File: src/rtl/mem_requester_pkg.sv
// Shared widths and load-width codes for the mem_requester slice.
// Width codes come from io_def.vh (`RAM_WIDTH*); fallbacks apply only when that header is absent.
`ifndef RAM_WIDTH8
`define RAM_WIDTH8  2'b00
`define RAM_WIDTH16 2'b01
`define RAM_WIDTH32 2'b10
`define RAM_WIDTH64 2'b11
`endif

package mem_requester_pkg;

    localparam int ADDR_W = 28;
    localparam int DATA_W = 64;

    localparam logic [1:0] WIDTH_8  = `RAM_WIDTH8;
    localparam logic [1:0] WIDTH_16 = `RAM_WIDTH16;
    localparam logic [1:0] WIDTH_32 = `RAM_WIDTH32;
    localparam logic [1:0] WIDTH_64 = `RAM_WIDTH64;

endpackage

File: src/rtl/mem_load_fmt.sv
// Combinational right-alignment and zero/sign extension of left-aligned bridge read data.
module mem_load_fmt
    import mem_requester_pkg::*;
(
    input  logic [DATA_W-1:0] data,
    input  logic [1:0]        width,
    input  logic              sign_ext,
    output logic [DATA_W-1:0] result
);

    // Every narrow field starts at bit 63, so all widths share one extension bit.
    logic ext;
    assign ext = sign_ext & data[DATA_W-1];

    always_comb begin
        result = data;
        case (width)
            WIDTH_8:  result = {{56{ext}}, data[63:56]};
            WIDTH_16: result = {{48{ext}}, data[63:48]};
            WIDTH_32: result = {{32{ext}}, data[63:32]};
            default:  result = data;
        endcase
    end

endmodule

File: src/rtl/mem_requester.sv
// CPU-side initiator for the DDR2 bridge: one outstanding load/store, strobe, wait, respond.
// Optional completion watchdog enabled by defining MEM_REQ_TIMEOUT_EN.
module mem_requester
    import mem_requester_pkg::*;
#(
    parameter int TIMEOUT_W      = 16,
    parameter int TIMEOUT_CYCLES = 4096
) (
    input  logic              cpu_clk,
    input  logic              rst_n,
    input  logic              req_valid,
    output logic              req_ready,
    input  logic              req_we,
    input  logic [ADDR_W-1:0] req_addr,
    input  logic [1:0]        req_width,
    input  logic              req_signed,
    input  logic [DATA_W-1:0] req_wdata,
    output logic              rsp_valid,
    input  logic              rsp_ready,
    output logic [DATA_W-1:0] rsp_rdata,
    output logic              rsp_err,
    output logic              busy,
    output logic [ADDR_W-1:0] mem_addr,
    output logic [ADDR_W-1:0] mem_read_addr,
    output logic [1:0]        mem_width,
    output logic [DATA_W-1:0] mem_data_in,
    input  logic [DATA_W-1:0] mem_data_out,
    output logic              mem_rstrobe,
    output logic              mem_wstrobe,
    input  logic              mem_transaction_complete,
    input  logic              mem_ready
);

    typedef enum logic [2:0] {
        IDLE,
        WAIT_RDY,
        ISSUE,
        WAIT_CMPL,
        RESP
    } state_t;

    state_t state, state_next;

    logic              cap_we;
    logic [ADDR_W-1:0] cap_addr;
    logic [1:0]        cap_width;
    logic              cap_signed;
    logic [DATA_W-1:0] cap_wdata;
    logic [DATA_W-1:0] fmt_rdata;
    logic              accept;
    logic              timeout_hit;

    // req_ready is gated by rst_n so it reads 0 while reset is held.
    assign req_ready     = (state == IDLE) & rst_n;
    assign accept        = req_valid & req_ready;
    assign busy          = (state != IDLE);
    assign rsp_valid     = (state == RESP);
    assign mem_rstrobe   = (state == ISSUE) & ~cap_we;
    assign mem_wstrobe   = (state == ISSUE) & cap_we;
    assign mem_addr      = cap_addr;
    assign mem_read_addr = cap_addr;
    assign mem_width     = cap_width;
    assign mem_data_in   = cap_wdata;

`ifdef MEM_REQ_TIMEOUT_EN
    logic [TIMEOUT_W-1:0] wd_count;

    always_ff @(posedge cpu_clk or negedge rst_n) begin
        if (!rst_n) begin
            wd_count <= '0;
        end else if (state == ISSUE) begin
            wd_count <= '0;
        end else if (state == WAIT_CMPL) begin
            wd_count <= wd_count + TIMEOUT_W'(1);
        end
    end

    assign timeout_hit = (state == WAIT_CMPL) &&
                         (wd_count == TIMEOUT_W'(TIMEOUT_CYCLES - 1));
`else
    logic unused_cfg;
    assign unused_cfg  = ^{TIMEOUT_W[0], TIMEOUT_CYCLES[0]};
    assign timeout_hit = 1'b0;
`endif

    always_ff @(posedge cpu_clk or negedge rst_n) begin
        if (!rst_n) begin
            state <= IDLE;
        end else begin
            state <= state_next;
        end
    end

    always_comb begin
        state_next = state;
        case (state)
            IDLE:      if (accept) state_next = WAIT_RDY;
            WAIT_RDY:  if (mem_ready) state_next = ISSUE;
            ISSUE:     state_next = WAIT_CMPL;
            WAIT_CMPL: if (mem_transaction_complete || timeout_hit) state_next = RESP;
            RESP:      if (rsp_ready) state_next = IDLE;
            default:   state_next = IDLE;
        endcase
    end

    // Capture registers only load in IDLE, so the bridge-facing fields hold for the whole transaction.
    always_ff @(posedge cpu_clk or negedge rst_n) begin
        if (!rst_n) begin
            cap_we     <= 1'b0;
            cap_addr   <= '0;
            cap_width  <= '0;
            cap_signed <= 1'b0;
            cap_wdata  <= '0;
        end else if (accept) begin
            cap_we     <= req_we;
            cap_addr   <= req_addr;
            cap_width  <= req_width;
            cap_signed <= req_signed;
            cap_wdata  <= req_wdata;
        end
    end

    mem_load_fmt u_fmt (
        .data     (mem_data_out),
        .width    (cap_width),
        .sign_ext (cap_signed),
        .result   (fmt_rdata)
    );

    // A completion in the expiry cycle takes priority over the watchdog.
    always_ff @(posedge cpu_clk or negedge rst_n) begin
        if (!rst_n) begin
            rsp_rdata <= '0;
            rsp_err   <= 1'b0;
        end else if (state == WAIT_CMPL) begin
            if (mem_transaction_complete) begin
                rsp_rdata <= cap_we ? '0 : fmt_rdata;
                rsp_err   <= 1'b0;
            end else if (timeout_hit) begin
                rsp_rdata <= '0;
                rsp_err   <= 1'b1;
            end
        end else if (state == RESP && rsp_ready) begin
            rsp_rdata <= '0;
            rsp_err   <= 1'b0;
        end
    end

endmodule

File: config.mk
export PLATFORM = ihp-sg13g2
export DESIGN_NAME = mem_requester
export DESIGN_NICKNAME = d
export VERILOG_FILES = /design/src/rtl/mem_requester_pkg.sv /design/src/rtl/mem_load_fmt.sv /design/src/rtl/mem_requester.sv
export SDC_FILE = /design/constraint.sdc
export NUM_CORES = 1
export LEC_CHECK = 0
export BUFFER_PORTS_ARGS = -buffer_cell sg13g2_buf_2
export CORE_ASPECT_RATIO = 1.1
export CORE_UTILIZATION = 49
export CTS_CLUSTER_DIAMETER = 120
export DETAILED_ROUTE_END_ITERATION = 10
export PLACE_DENSITY_LB_ADDON = 0.15
export SYNTH_ARGS = -nofsm -noshare
export SYNTH_HDL_FRONTEND = slang
export SYNTH_SLANG_ARGS = --single-unit
File: constraint.sdc
create_clock -name cpu_clk -period 1.2 [get_ports cpu_clk]
set_input_delay 0.24 -clock cpu_clk [delete_from_list [all_inputs] [get_ports cpu_clk]]
set_output_delay 0.24 -clock cpu_clk [all_outputs]
set_load 0.03 [all_outputs]
File: ihp-sg13g2_excerpts/config.mk
# From ihp-sg13g2/config.mk (excerpt)
# A value set with ?= is a default, which the design's own settings replace.
export DONT_USE_CELLS += \
sg13g2_lgcp_1 \
sg13g2_sighold \
sg13g2_slgcp_1 \
sg13g2_dfrbp_2
export CORE_MARGIN ?= 17.5
export PLACE_DENSITY ?= 0.65
export MIN_ROUTING_LAYER    ?= Metal2
export MAX_ROUTING_LAYER    ?= Metal5
File: ihp-sg13g2_excerpts/tech.lef
# From ihp-sg13g2/lef/sg13g2_tech.lef (excerpt)
LAYER Metal2
  TYPE ROUTING ;
  DIRECTION VERTICAL ;
  PITCH 0.48 ;
  WIDTH 0.20 ;
END Metal2
LAYER Metal3
  TYPE ROUTING ;
  DIRECTION HORIZONTAL ;
  PITCH 0.42 ;
  WIDTH 0.20 ;
END Metal3
LAYER Metal4
  TYPE ROUTING ;
  DIRECTION VERTICAL ;
  PITCH 0.48 ;
  WIDTH 0.20 ;
END Metal4
LAYER Metal5
  TYPE ROUTING ;
  DIRECTION HORIZONTAL ;
  PITCH 0.42 ;
  WIDTH 0.20 ;
END Metal5
# From ihp-sg13g2/lef/sg13g2_stdcell.lef (excerpt)
SITE CoreSite
  CLASS CORE ;
  SIZE 0.48 BY 3.78 ;
END CoreSite
File: ihp-sg13g2_excerpts/setRC.tcl
# From ihp-sg13g2/setRC.tcl (excerpt)
# kohm/um and pF/um, for estimates until the routed wires are extracted.
set_layer_rc -layer Metal2 -resistance 2.53519E-03 -capacitance 1.69121E-04
set_layer_rc -layer Metal3 -resistance 1.54329E-03 -capacitance 1.82832E-04
set_layer_rc -layer Metal4 -resistance 6.31424E-04 -capacitance 1.66454E-04
set_layer_rc -layer Metal5 -resistance 6.84051E-04 -capacitance 8.57431E-05
set_wire_rc -signal -resistance 2.07259E-03 -capacitance 1.73072E-04
set_wire_rc -clock -resistance 2.48603E-03 -capacitance 1.44812E-04
File: ihp-sg13g2_excerpts/cells.lib
/* Parts of the Liberty data used for synthesis and timing (excerpt, values as in the source).
   Cells: for some kinds of gate, the type with the most instances after synthesis of the first run.
   It also covers part of the worst setup path after synthesis of the first run. Delay tables are
   given for some arcs of that path. Where several tables fit an arc's edges, the slowest sets its
   delay; tables that set no delay on this path are left out. The other tables are samples, cut to
   their first index points. Other cells, attributes and tables are omitted. */
/* ihp-sg13g2/lib/sg13g2_stdcell_typ_1p20V_25C.lib */
library (sg13g2_stdcell_typ_1p20V_25C) {
  delay_model : table_lookup;
  capacitive_load_unit (1,pf);
  leakage_power_unit : "1pW";
  time_unit : "1ns";
  voltage_unit : "1V";
  input_threshold_pct_fall : 50;
  input_threshold_pct_rise : 50;
  nom_temperature : 25;
  nom_voltage : 1.2;
  output_threshold_pct_fall : 50;
  output_threshold_pct_rise : 50;
  slew_lower_threshold_pct_fall : 20;
  slew_lower_threshold_pct_rise : 20;
  slew_upper_threshold_pct_fall : 80;
  slew_upper_threshold_pct_rise : 80;
  operating_conditions (sg13g2_stdcell_typ_1p20V_25C) {
    process : 1;
    temperature : 25;
    voltage : 1.2;
  }
  lu_table_template (TIMING_DELAY_7x7ds1) {
    variable_1 : input_net_transition;
    variable_2 : total_output_net_capacitance;
  }
  power_lut_template (passive_POWER_7x1ds1) {
    variable_1 : input_transition_time;
  }
  cell (sg13g2_a21o_1) {
    area : 12.7008;
    cell_leakage_power : 158.296;
    pin (X) {
      direction : "output";
      function : "((A1*A2)+B1)";
      max_capacitance : 0.3;
    }
    pin (A1) {
      direction : "input";
      capacitance : 0.00271758;
    }
    pin (A2) {
      direction : "input";
      capacitance : 0.00280734;
    }
    pin (B1) {
      direction : "input";
      capacitance : 0.00263163;
    }
  }
  cell (sg13g2_buf_8) {
    area : 23.5872;
    pin (X) {
      direction : "output";
      function : "A";
      max_capacitance : 2.4;
      timing () {
        related_pin : "A";
        timing_sense : positive_unate;
        timing_type : combinational;
        cell_rise (TIMING_DELAY_7x7ds1) {
          index_1 ("0.0186, 0.0966, 0.174, 0.3294, 0.6408, 1.263, 2.5074");
          index_2 ("0.001, 0.1872, 0.312, 0.5184, 0.864, 1.44, 2.4");
          values ( \
            "0.0558704, 0.128711, 0.172578, 0.244419, 0.365035, 0.565099, 0.898737", \
            "0.0936785, 0.167695, 0.211413, 0.283443, 0.403843, 0.604508, 0.938082", \
            "0.118276, 0.194256, 0.23788, 0.309986, 0.430223, 0.630608, 0.964049", \
            "0.153844, 0.234287, 0.277558, 0.348997, 0.468887, 0.668695, 1.00243", \
            "0.202884, 0.292883, 0.335451, 0.406911, 0.526009, 0.725633, 1.05896", \
            "0.269509, 0.377137, 0.419155, 0.489546, 0.608051, 0.806617, 1.13888", \
            "0.359444, 0.487487, 0.536873, 0.606497, 0.725066, 0.923544, 1.25452" \
          );
        }
      }
    }
    pin (A) {
      direction : "input";
      capacitance : 0.00856578;
    }
  }
  cell (sg13g2_dfrbpq_1) {
    area : 48.9888;
    cell_leakage_power : 510.516;
    pin (Q) {
      direction : "output";
      function : "IQ";
      max_capacitance : 0.3;
    }
    pin (CLK) {
      direction : "input";
      capacitance : 0.00276968;
      internal_power () {
        rise_power (passive_POWER_7x1ds1) {
          index_1 ("0.0186, 0.0966");
          values ( \
            "0.0110468, 0.0106605" \
          );
        }
      }
    }
    pin (D) {
      direction : "input";
      capacitance : 0.00141962;
    }
    pin (RESET_B) {
      direction : "input";
      capacitance : 0.00508666;
    }
    ff (IQ,IQN) {
      clear : "RESET_B'";
      clocked_on : "CLK";
      next_state : "D";
    }
  }
  cell (sg13g2_mux2_1) {
    area : 18.144;
    cell_leakage_power : 246.339;
    pin (X) {
      direction : "output";
      function : "(!S*A0)+(S*A1)";
      max_capacitance : 0.3;
    }
    pin (A0) {
      direction : "input";
      capacitance : 0.00278055;
    }
    pin (A1) {
      direction : "input";
      capacitance : 0.00288461;
    }
    pin (S) {
      direction : "input";
      capacitance : 0.00505031;
    }
  }
  cell (sg13g2_mux4_1) {
    area : 38.1024;
    pin (X) {
      direction : "output";
      function : "(A0*(!S0*!S1))+(A1*(S0*!S1))+(A2*(!S0*S1))+(A3*(S0*S1))";
      max_capacitance : 0.3;
      timing () {
        related_pin : "S0";
        timing_sense : negative_unate;
        timing_type : combinational;
        when : "(A2 * !A3 * S1)";
        cell_fall (TIMING_DELAY_7x7ds1) {
          index_1 ("0.0186, 0.0966, 0.174, 0.3294, 0.6408, 1.263, 2.5074");
          index_2 ("0.001, 0.0234, 0.039, 0.0648, 0.108, 0.18, 0.3");
          values ( \
            "0.194835, 0.275779, 0.316005, 0.376246, 0.473544, 0.633285, 0.898353", \
            "0.234428, 0.315231, 0.355565, 0.416041, 0.513167, 0.672991, 0.938279", \
            "0.259685, 0.3404, 0.380296, 0.440952, 0.538142, 0.697789, 0.963171", \
            "0.296848, 0.377372, 0.417106, 0.477745, 0.574825, 0.734406, 0.999884", \
            "0.352369, 0.433161, 0.472763, 0.533236, 0.630368, 0.789764, 1.05485", \
            "0.432988, 0.514317, 0.554269, 0.61458, 0.711835, 0.871289, 1.13639", \
            "0.545097, 0.628162, 0.66899, 0.729649, 0.827378, 0.987331, 1.25271" \
          );
        }
      }
    }
    pin (A0) {
      direction : "input";
      capacitance : 0.0027824;
    }
    pin (A1) {
      direction : "input";
      capacitance : 0.00275974;
    }
    pin (A2) {
      direction : "input";
      capacitance : 0.00278105;
    }
    pin (A3) {
      direction : "input";
      capacitance : 0.00284281;
    }
    pin (S0) {
      direction : "input";
      capacitance : 0.00824878;
    }
    pin (S1) {
      direction : "input";
      capacitance : 0.00501805;
    }
  }
}
=== Cells and area after synthesis of the first run, for the excerpt's cell types ===
{| class="wikitable"
|+ Cells by type
! cell type !! count !! total area (sq um)
|-
| dfrbpq_1 || 163 || 7985.2
|-
| mux2_1 || 113 || 2050.3
|-
| a21o_1 || 52 || 660.4
|-
| mux4_1 || 8 || 304.8
|-
| buf_8 || 4 || 94.3
|-
| types not in the excerpt (23) || 251 || 2400.5
|-
| total || 591 || 13495.5
|}

=== Slew, load and delay along the worst setup path after synthesis of the first run ===
No wires, ideal clock.

* Path kind: flip-flop to flip-flop
* Clock arrival at the launching flip-flop: 0.0000 ns

{| class="wikitable"
|+ Arcs
! cell type !! pins !! edges !! input slew (ns) !! output load (pF) !! arc delay (ns)
|-
| dfrbpq_1 || CLK -> Q || rise -> rise || 0.0000 || 0.0387 || 0.2549
|-
| buf_8 || A -> X || rise -> rise || 0.1644 || 0.0396 || 0.1310
|-
| buf_2 || A -> X || rise -> rise || 0.0394 || 0.0801 || 0.1831
|-
| mux4_1 || S0 -> X || rise -> fall || 0.1714 || 0.0022 || 0.2633
|-
| nor2b_1 || B_N -> Y || fall -> fall || 0.0379 || 0.0026 || 0.0710
|-
| a21o_1 || B1 -> X || fall -> fall || 0.0262 || 0.0014 || 0.0945
|}

* Arrival time: 0.9979 ns
* Required time: 1.0811 ns
* Slack: 0.0832 ns

==> impl_results.md, run 1 <==
- Final setup fails: 1
- Overflow after GRT: 0
- CP Launch Type: register
- Synth area leaders: dfrbpq_1, mux2_1, a21o_1, a21oi_1, mux4_1
- DR vias: 5,984
- Die X: 193 um
- Worst hold endpoint: mem_data_in[10]
- Type of element capturing the critical path: output pin
- Initial antenna violation count: 0
- Placed inst area: 16,900 sq um
- Vias in the first global route: 6,582
- Syn nets: 757
- Max-fanout violation count: 1
- I/O Pins: 358
- PwrDens: 1460 nW/um^2
- 1st-pass router iterations: 4
- Violated checks: max-fanout violations, negative setup slack
- Core Region: 26,900 sq um
- Post-layout instance area: 18,700 sq um
- Setup Skew: 0.00767 ns
- H-tree depth: 5
- Tightest Pin Transition: 0.251 ns
- F_max: 832 MHz
- DR WL/cell: 34.0 um
- Leak: 685 nW
- Clk pin slew, worst setup/hold paths: 0.03 ns
- Total Nets Final: 1,201
- Hold slack: 0.0598 ns
- Ys flop type: dfrbpq_1
- Tap cells: 0
- # diodes: 0
- Die Y-Extent: 209 um
- Seq/Total Area, Yosys: 59.2%
- Port Buffers: 356
- Hold Startpoint: req_wdata[10]
- Largest net degree at the start of global routing: 17
- Maxcap violations: 0
- Worst R2R Setup Slack: 0.02 ns
- CP arrival: 0.96 ns
- RR Endpoint: rsp_rdata[9]
- DP HPWL: 28,900 um
- Post-route clock period utilization: 100%
- CTS Sinks: 163
- Initial DRC Count: 310
- Reg2Reg Depth: 8
- Top cell type's share of synthesized area: 59.2%
- FF+latch count, synth: 163
- WL final: 35,200 um
- Synth Area per Inst: 22.8 sq um
- Fin crit period: 1.20 ns
- Total GRT Usage: 11.1%
- Worst setup margin: -0.00194 ns
- Die area: 40,400 sq um
- HP Class: input pin to register
- Final cell count without fillers: 1,036
- Skew-Pair Late Insertion Delay: 0.37 ns
- First-pass GRT wire length: 50,900 um
- Hold Path Depth: 2
- Residual DRC count: 0
- Synth cell count leaders: dfrbpq_1, mux2_1, a21o_1, a21oi_1, nand2_1
- Final Wtd Congestion: 0.623
- Drt via density: 5.78
- Syn Inst Count: 591
- CTS buffer count: 49
- Final hold violation count: 0
- Synth Warn #: 1
- CTS tree: built
- Worst ir drop on vdd: 22.6 mV
- Cells after DPL: 978
- Post-route ant nets: 0
- Worst EP required: 0.96 ns
- Site Rows: 45
- Slew Limit Headroom: 90.0%
- Area delta synth->final: 38.5%
- Worst-case clock buffer depth: 3
- Cell with the most instances after synthesis: dfrbpq_1
- Worst setup path category: register to output pin
- RR Startpoint: state[1]
- Initial Util: 50.2%
- Post-Syn Area: 13,500 sq um
- FILL cells: 1,182
- Largest area contributor in the netlist: dfrbpq_1
- Share of cells above drive strength 1: 45.9%
- Status: finished with violations
- Pre-CTS setup slack: 0.0218 ns
- RSZ-0062 raised after global routing: true
- Unique cell type count in the Yosys netlist: 28
- Root Buffer: buf_8
- CP Max Fanout: 4
- Cts hold-fix bufs: 0
- Slew Limit Fails: 0
==> registers in the layout (all words and copies together) (netlist names) <==
name         flops
state            3
cap_we           1
rsp_rdata       64
cap_signed       1
mem_addr        28
mem_width        2
mem_data_in     64
==> per-stage QoR <==
step	power (W)	TNS [ns]	utilization, %
6_report	0.0273	-0.00194	69.6
2_1_floorplan	0.0178	0	-
3_3_place_gp	0.0212	0	62.9
3_5_place_dp	0.0213	0	62.9
4_1_cts	0.0273	-0.000882	68.9
5_1_grt	0.0283	-0.350	69.6
==> where the power goes <==
part           switching (W)  internal [W]  total, W
Sequential           0.00108        0.0109    0.0120
Clock                0.00176       0.00396   0.00572
Combinational        0.00540       0.00423   0.00963
Total                0.00824        0.0191    0.0273
==> layout by cell type, fill, tap and decap left out, types with 7 or more instances in the layout <==
| cell | count |
|---|---|
| mux2_1 | 113 |
| mux4_1 | 8 |
| dfrbpq_1 | 159 |
| a21o_1 | 52 |
| buf_4 | 14 |
| a21oi_1 | 44 |
| nand2_1 | 41 |
| o21ai_1 | 29 |
| buf_8 | 56 |
| buf_2 | 373 |
| buf_16 | 16 |
| inv_1 | 22 |
| buf_1 | 58 |
| nor2b_1 | 16 |
| a221oi_1 | 7 |
==> logic make-up (layout without fill, tap and decap cells) <==
logic type	count (synthesis)	in the layout	share of synthesized area, %
other	1	1	0.0538
AOI/OAI and AO/OA	134	134	10.7
muxes	121	121	17.5
buffers and inverters	94	539	7.49
DFF	163	163	59.2
and+or+nand+nor	78	78	5.15
==> worst max-delay path by stage <==
stage            startpoint            end  slack (ns)  cells after the start
6_report           state[1]    mem_rstrobe      -0.002                      4
5_1_grt            state[1]   rsp_rdata[9]       -0.05                      8
4_1_cts            state[1]  rsp_rdata[14]     -0.0009                      8
3_5_place_dp          rst_n  rsp_rdata[21]        0.02                      5
3_3_place_gp          rst_n   rsp_rdata[7]        0.04                      5
2_1_floorplan  mem_width[0]   rsp_rdata[2]        0.08                      5
==> routing by layer <==
| metal | global-route usage, % | vias to the layer above | routed length (um) |
|---|---|---|---|
| Metal1 | - | 3063 | - |
| Metal4 | 0.265 | 4 | 730 |
| Metal3 | 18.4 | 84 | 16500 |
| Metal2 | 26.5 | 2833 | 18000 |
| Metal5 | 0 | - | 9 |
==> critical path, cell delays in order, from the launching register on <==
cell      delay, ns
dfrbpq_2       0.20
buf_8          0.08
nand2b_2       0.08
nor3_2         0.12
buf_8          0.12
==> area by class of cell <==
class / instances / area, sq um / share of cell area, %
Timing Repair Buffer: 468 / 4550 / 24.3
Tie cell: 1 / 7.26 / 0.0388
Inverter: 19 / 103 / 0.553
Clock inverter: 3 / 16.3 / 0.0874
Clock buffer: 49 / 1500 / 8.05
Multi-Input combinational cell: 333 / 4520 / 24.2
Sequential cell: 163 / 7990 / 42.8
==> timing repair <==
item	CTS	global route
setup endpoints to repair	4	50
resized for setup	15	23
setup buffers	2	5
pin swaps	0	4
(Power assumes the default switching activity.)
==> run 2: changes to the inputs <==
- CORE_MARGIN: unset -> 20
- CORE_UTILIZATION: 49 -> 50
- CTS_CLUSTER_DIAMETER: 120 -> 30
- SYNTH_HIERARCHICAL: unset -> 1
==> run 2 against run 1 <==
  * The flow still finishes with violations (max-fanout violations, negative setup slack)
  * Routed wire length rose by 7.7%
  * Via count rose by 6.5%
  * Clock power barely moved
  * Register-to-register slack got worse by 0.06 ns
  * Combinational power rose by 14%
==> impl_results.md, run 2 <==
- H-tree depth: 5
- DR WL/cell: 33.1 um
- Unique cell type count in the Yosys netlist: 30
- FF+latch count, synth: 163
- Status: finished with violations
- Max-fanout violation count: 1
- Worst setup margin: -0.0641 ns
- Core Util, Final: 70.3%
- Setup Skew: 0.00767 ns
- Commonest non-fill, non-tap cells in the layout: buf_2, mux2_1, dfrbpq_1, inv_1, buf_8
- F_max: 791 MHz
- Core Region: 29,200 sq um
- Internal: 0.0196 W
- Skew-Pair Late Insertion Delay: 0.37 ns
- Sw power: 0.00840 W
- Ys flop type: dfrbpq_1
- Synth area leaders: dfrbpq_1, mux2_1, a21o_1, nor3_1, buf_8
- FILL cells: 1,291
- DR vias: 6,373
- Post-layout instance area: 20,500 sq um
- CTS tree: built
- Hold Path Depth: 2
- HP Class: input pin to register
- Final setup TNS: -0.586 ns
- Maxcap violations: 0
- 1st-pass router iterations: 4
- Slew Limit Fails: 0
- Leak: 732 nW
- WL final: 37,900 um
- # diodes: 0
- Die X: 205 um
- Violated checks: max-fanout violations, negative setup slack
- Worst EP required: 0.96 ns
- Placed inst area: 18,300 sq um
- Seq pwr share: 40.3%
- Largest area contributor in the netlist: dfrbpq_1
- FF+latch area: 7990 sq um
- CTS buffer count: 49
- Syn nets: 838
- CTS Sinks: 163
- Initial DRC Count: 270
- DP HPWL: 31,000 um
- Final Wtd Congestion: 0.619
- Comb power frac: 39.3%
- Seq/Total Area, Yosys: 53.6%
- Root Buffer: buf_8
- Total GRT Usage: 10.9%
- Worst-case clock buffer depth: 3
- Drt via density: 5.57
- Area delta synth->final: 37.7%
- Synth Area per Inst: 22.2 sq um
- Synth Warn #: 4
- Share of cells above drive strength 1: 44.8%
- Overflow after GRT: 0
- I/O Pins: 358
- Most common cell after layout, fill and taps aside: buf_2
- Clock power share: 20.4%
- Initial antenna violation count: 0
- Initial Util: 51.0%
- Final setup fails: 48
- CP Launch Type: register
- Total Nets Final: 1,309
- Top cell type's share of synthesized area: 53.6%
- Synth cell count leaders: mux2_1, dfrbpq_1, inv_1, nor3_1, a21o_1
- Die area: 45,200 sq um
- Switch share: 30.0%
- Tightest Pin Transition: 0.256 ns
- Tap cells: 0
- Post-Syn Area: 14,900 sq um
- Final hold violation count: 0
- CP Max Fanout: 3
- Slew Limit Headroom: 89.8%
- Site Rows: 47
- Multi-input logic area: 5340 sq um
- Clk pin slew, worst setup/hold paths: 0.03 ns
- PwrDens: 1370 nW/um^2
- Largest net degree at the start of global routing: 17
- Die Y-Extent: 221 um
- CP arrival: 1.02 ns
- Worst ir drop on vdd: 13.8 mV
- First-pass GRT wire length: 54,100 um
- Fin crit period: 1.26 ns
- Residual DRC count: 0
- Post-route clock period utilization: 105%
- Pre-CTS setup slack: -0.392 ns
- Worst setup path category: register to output pin
- RSZ-0062 raised after global routing: true
- Post-route ant nets: 0
- Vias in the first global route: 7,114
- Cell with the most instances after synthesis: mux2_1
- Reg2Reg Depth: 9
- Port Buffers: 356
- Type of element capturing the critical path: output pin
- Syn Inst Count: 672
run 2: metal layers:
layer | wire [um] | track usage, %
Metal5 | 0 | 0
Metal4 | 1080 | 0.474
Metal3 | 18400 | 19.0
Metal2 | 18400 | 25.0
run 2: logic make-up after synthesis:
logic type	share of synthesized area [%]
multiplexers	23.7
flip-flops	53.6
buffers and inverters	10.8
AND/OR/NAND/NOR	6.02
AO/OA/AOI/OAI	5.82
other	0.0488
run 2: timing repair:
action / CTS / global route
setup buffers: 6 / 8
resized for setup: 36 / 38
pin swaps: 3 / 4
hold buffers: 0 / 0
setup endpoints to repair: 18 / 121
run 2: layout make-up:
| type | count | share of cell area [%] |
|---|---|---|
| multi-input combinational | 356 | 26.0 |
| sequential | 163 | 39.0 |
| tie | 1 | 0.0354 |
| clock buffer | 49 | 7.34 |
| inverter | 69 | 1.83 |
| timing repair buffer | 503 | 25.7 |
| clock inverter | 3 | 0.0797 |
run 2: worst paths after layout:
check,slack [ns],from,endpoint
worst max-delay path,-0.06,state[2],mem_rstrobe
worst min-delay path,0.06,req_addr[19],mem_addr[19]
worst max register to register,-0.04,state[1],rsp_rdata[58]
worst min register to register,0.31,rsp_rdata[23],rsp_rdata[23]
max in group asynchronous,0.42,rst_n,rsp_rdata[46]
min in group asynchronous,0.33,rst_n,cap_signed
run 2: critical path, cell delays in order (launching register included):
cell	delay, ns
dfrbpq_2	0.19
nand2b_1	0.10
buf_8	0.09
buf_8	0.07
nor3_2	0.10
buf_8	0.11
run 2: per-stage QoR:
| step | instances | hold slack (ns) | total power, W |
|---|---|---|---|
| 2_1_floorplan | 672 | 0.315 | 0.0183 |
| 6_report | 1144 | 0.0607 | 0.0280 |
| 4_1_cts | 1136 | 0.0359 | 0.0278 |
| 3_5_place_dp | 1079 | 0.309 | 0.0217 |
| 3_3_place_gp | 1076 | 0.307 | 0.0216 |
| 5_1_grt | 1144 | 0.0286 | 0.0292 |
run 2: power groups by stage:
stage / combinational, W / sequential (W) / clock, W
finish: 0.0110 / 0.0113 / 0.00572
global route: 0.0117 / 0.0115 / 0.00601
CTS: 0.0108 / 0.0113 / 0.00576
detailed placement: 0.0104 / 0.0113 / 0
global placement: 0.0103 / 0.0113 / 0
floorplan: 0.00520 / 0.0131 / 0
==> run 3: changes to the inputs <==
- ABC_AREA: unset -> 1
- MAX_ROUTING_LAYER: unset -> Metal4
==> run 3 against run 2 <==
  * The run ends with max-fanout violations unresolved
  * Routed wire length rose by 5.3%
  * Synthesized area fell by 1.7%
  * Total power fell by 6.5%
  * Flip-flop and latch count did not move
  * Maximum frequency rose by 5.7%
  * Highest routed layer unchanged
==> impl_results.md, run 3 <==
- FF+latch count, synth: 163
- Cell with the most instances after synthesis: inv_1
- Unique cell type count in the Yosys netlist: 18
- Die X: 203 um
- Tap cells: 0
- Hold slack: 0.0440 ns
- DR WL/cell: 27.0 um
- Die Y-Extent: 219 um
- Initial Util: 51.7%
- Post-Syn Area: 14,600 sq um
- Root Buffer: buf_8
- Die area: 44,600 sq um
- WL final: 39,900 um
- RSZ-0062 raised after global routing: true
- # diodes: 0
- CTS tree: built
- Post-route clock period utilization: 99.7%
- Synth area leaders: dfrbpq_1, o21ai_1, nand2_1, inv_1, nand3_1
- Total Nets Final: 1,641
- Area delta synth->final: 36.5%
- Share of cells above drive strength 1: 32.9%
- Leak: 657 nW
- Largest net degree at the start of global routing: 17
- Port Buffers: 356
- Ys flop type: dfrbpq_1
- Fin crit period: 1.20 ns
- First-pass GRT wire length: 57,500 um
- Site Rows: 46
- Violated checks: max-fanout violations
- Core Region: 28,300 sq um
- 1st-pass router iterations: 5
- Crit path buf inv count: 2
- Total Power: 0.0262 W
- Skew-Pair Late Insertion Delay: 0.37 ns
- Cts hold-fix bufs: 0
- Slew Limit Headroom: 89.7%
- Most common cell after layout, fill and taps aside: buf_2
- Worst EP required: 0.96 ns
- Cells after DPL: 1,411
- Setup Skew: 0.00544 ns
- CTS buffer count: 49
- Crit path max-delay cell type: dfrbpq_2
- CP arrival: 0.96 ns
- I/O Pins: 358
- CTS Sinks: 163
- Largest area contributor in the netlist: dfrbpq_1
- Post-route ant nets: 0
- Clk pin slew, worst setup/hold paths: 0.03 ns
- Seq/Total Area, Yosys: 54.6%
- Residual DRC count: 0
- DR vias: 7,803
- Syn Inst Count: 994
- Status: finished with violations
- Type of element capturing the critical path: output pin
- CP Launch Type: register
- Max-fanout violation count: 1
- Worst path max stage delay: 0.21 ns
- Vias in the first global route: 7,878
- H-tree depth: 5
- Maxcap violations: 0
- Synth Warn #: 4
- Final hold violation count: 0
- DP HPWL: 33,400 um
- PwrDens: 1310 nW/um^2
- HP Class: input pin to register
- Final setup fails: 0
- Worst setup path category: register to output pin
- CP Max Fanout: 5
- Worst ir drop on vdd: 27.9 mV
- Synth cell count leaders: inv_1, o21ai_1, dfrbpq_1, nand2_1, nand3_1
- Worst-case clock buffer depth: 3
- Commonest non-fill, non-tap cells in the layout: buf_2, inv_1, o21ai_1, dfrbpq_1, nand2_1
- Critical Path, Cell by Cell: nor3_2, inv_2, nor2_2, buf_8
- Overflow after GRT: 0
- Synth Area per Inst: 14.7 sq um
- Delay-heaviest family, CP: simple AND/OR/NAND/NOR gates
- Initial antenna violation count: 0
- Top cell type's share of synthesized area: 54.6%
- F_max: 836 MHz
- Total GRT Usage: 16.1%
- Final cell count without fillers: 1,476
- Syn nets: 1,160
- Drt via density: 5.29
- Slew Limit Fails: 0
- Tightest Pin Transition: 0.258 ns
- Initial DRC Count: 364
- Final Wtd Congestion: 0.843
==> run 3: cell count changes after synthesis, moves of 25 or more <==
cell	change
buf_4	+25
nand2_1	+157
mux2_1	-171
nand3_1	+83
nor3_1	-58
nor2_1	+55
o21ai_1	+192
a21o_1	-48
inv_1	+133
==> run 3: layout make-up <==
type | count | area (sq um)
repair buffers | 516 | 4780
clock inverters | 3 | 16.3
fillers | 1433 | 8320
flip-flops and latches | 163 | 7990
clock buffers | 49 | 1500
tie cells | 1 | 7.26
multi-input cells | 541 | 4570
inverters | 203 | 1110
==> run 3: final timing paths <==
kind / depth (start not counted) / end / slack, ns / start
max: 4 / req_ready / 0.004 / state[2]
min: 3 / mem_addr[11] / 0.04 / req_addr[11]
max reg2reg: 10 / rsp_rdata[12] / 0.05 / state[2]
min reg2reg: 2 / mem_data_in[62] / 0.29 / mem_data_in[62]
max in group asynchronous: 5 / rsp_rdata[22] / 0.38 / rst_n
min in group asynchronous: 3 / mem_addr[14] / 0.32 / rst_n
==> run 3: cell families (layout without fill, tap and decap cells) <==
logic type      after synthesis  in the layout  synth area share [%]
flops                       163            163                  54.6
buf+inv                     289            771                  14.3
simple gates                348            348                  19.1
other cells                   1              1                0.0496
compound gates              193            193                  12.0
==> run 3: what timing repair did <==
| item | CTS | global route |
|---|---|---|
| pin swaps | 2 | 9 |
| setup buffers | 12 | 6 |
| setup endpoints to repair | 37 | 63 |
| resized for setup | 22 | 21 |
==> run 3: worst register-to-register path, stage delays in order (launching register included) <==
cell and delay [ns]:
dfrbpq_2 0.22, inv_2 0.04, nor3_2 0.12, nand2_2 0.08
nand2_2 0.06, buf_8 0.08, buf_8 0.08, buf_8 0.07
buf_4 0.10, nand3_1 0.09, o21ai_1 0.06
==> run 3: metrics by stage <==
| stage | setup slack [ns] | instance area [sq um] | setup TNS, ns | util, % |
|---|---|---|---|---|
| 6_report | 0.00360 | 20000 | 0 | 70.6 |
| 3_5_place_dp | -0.305 | 18200 | -5.98 | 64.3 |
| 2_1_floorplan | 0.0981 | 14600 | 0 | - |
| 5_1_grt | -0.0734 | 20000 | -0.407 | 70.6 |
| 4_1_cts | -0.0172 | 19900 | -0.0172 | 70.3 |
| 3_3_place_gp | 0.0281 | 18200 | 0 | 64.2 |
==> run 3: layer usage <==
metal / vias to the layer above / share of wire (%) / GRT usage [%] / routed length, um
Metal2: 3491 / 51 / 28.2 / 20200
Metal5: - / 0 / - / 0
Metal1: 4136 / - / - / -
Metal4: 0 / 3.2 / 0.288 / 1270
Metal3: 176 / 46 / 18.9 / 18500
==> run 3: report_power, final <==
group	switching, W	internal [W]
clock	0.00177	0.00396
sequential	0.000904	0.0106
combinational	0.00576	0.00316
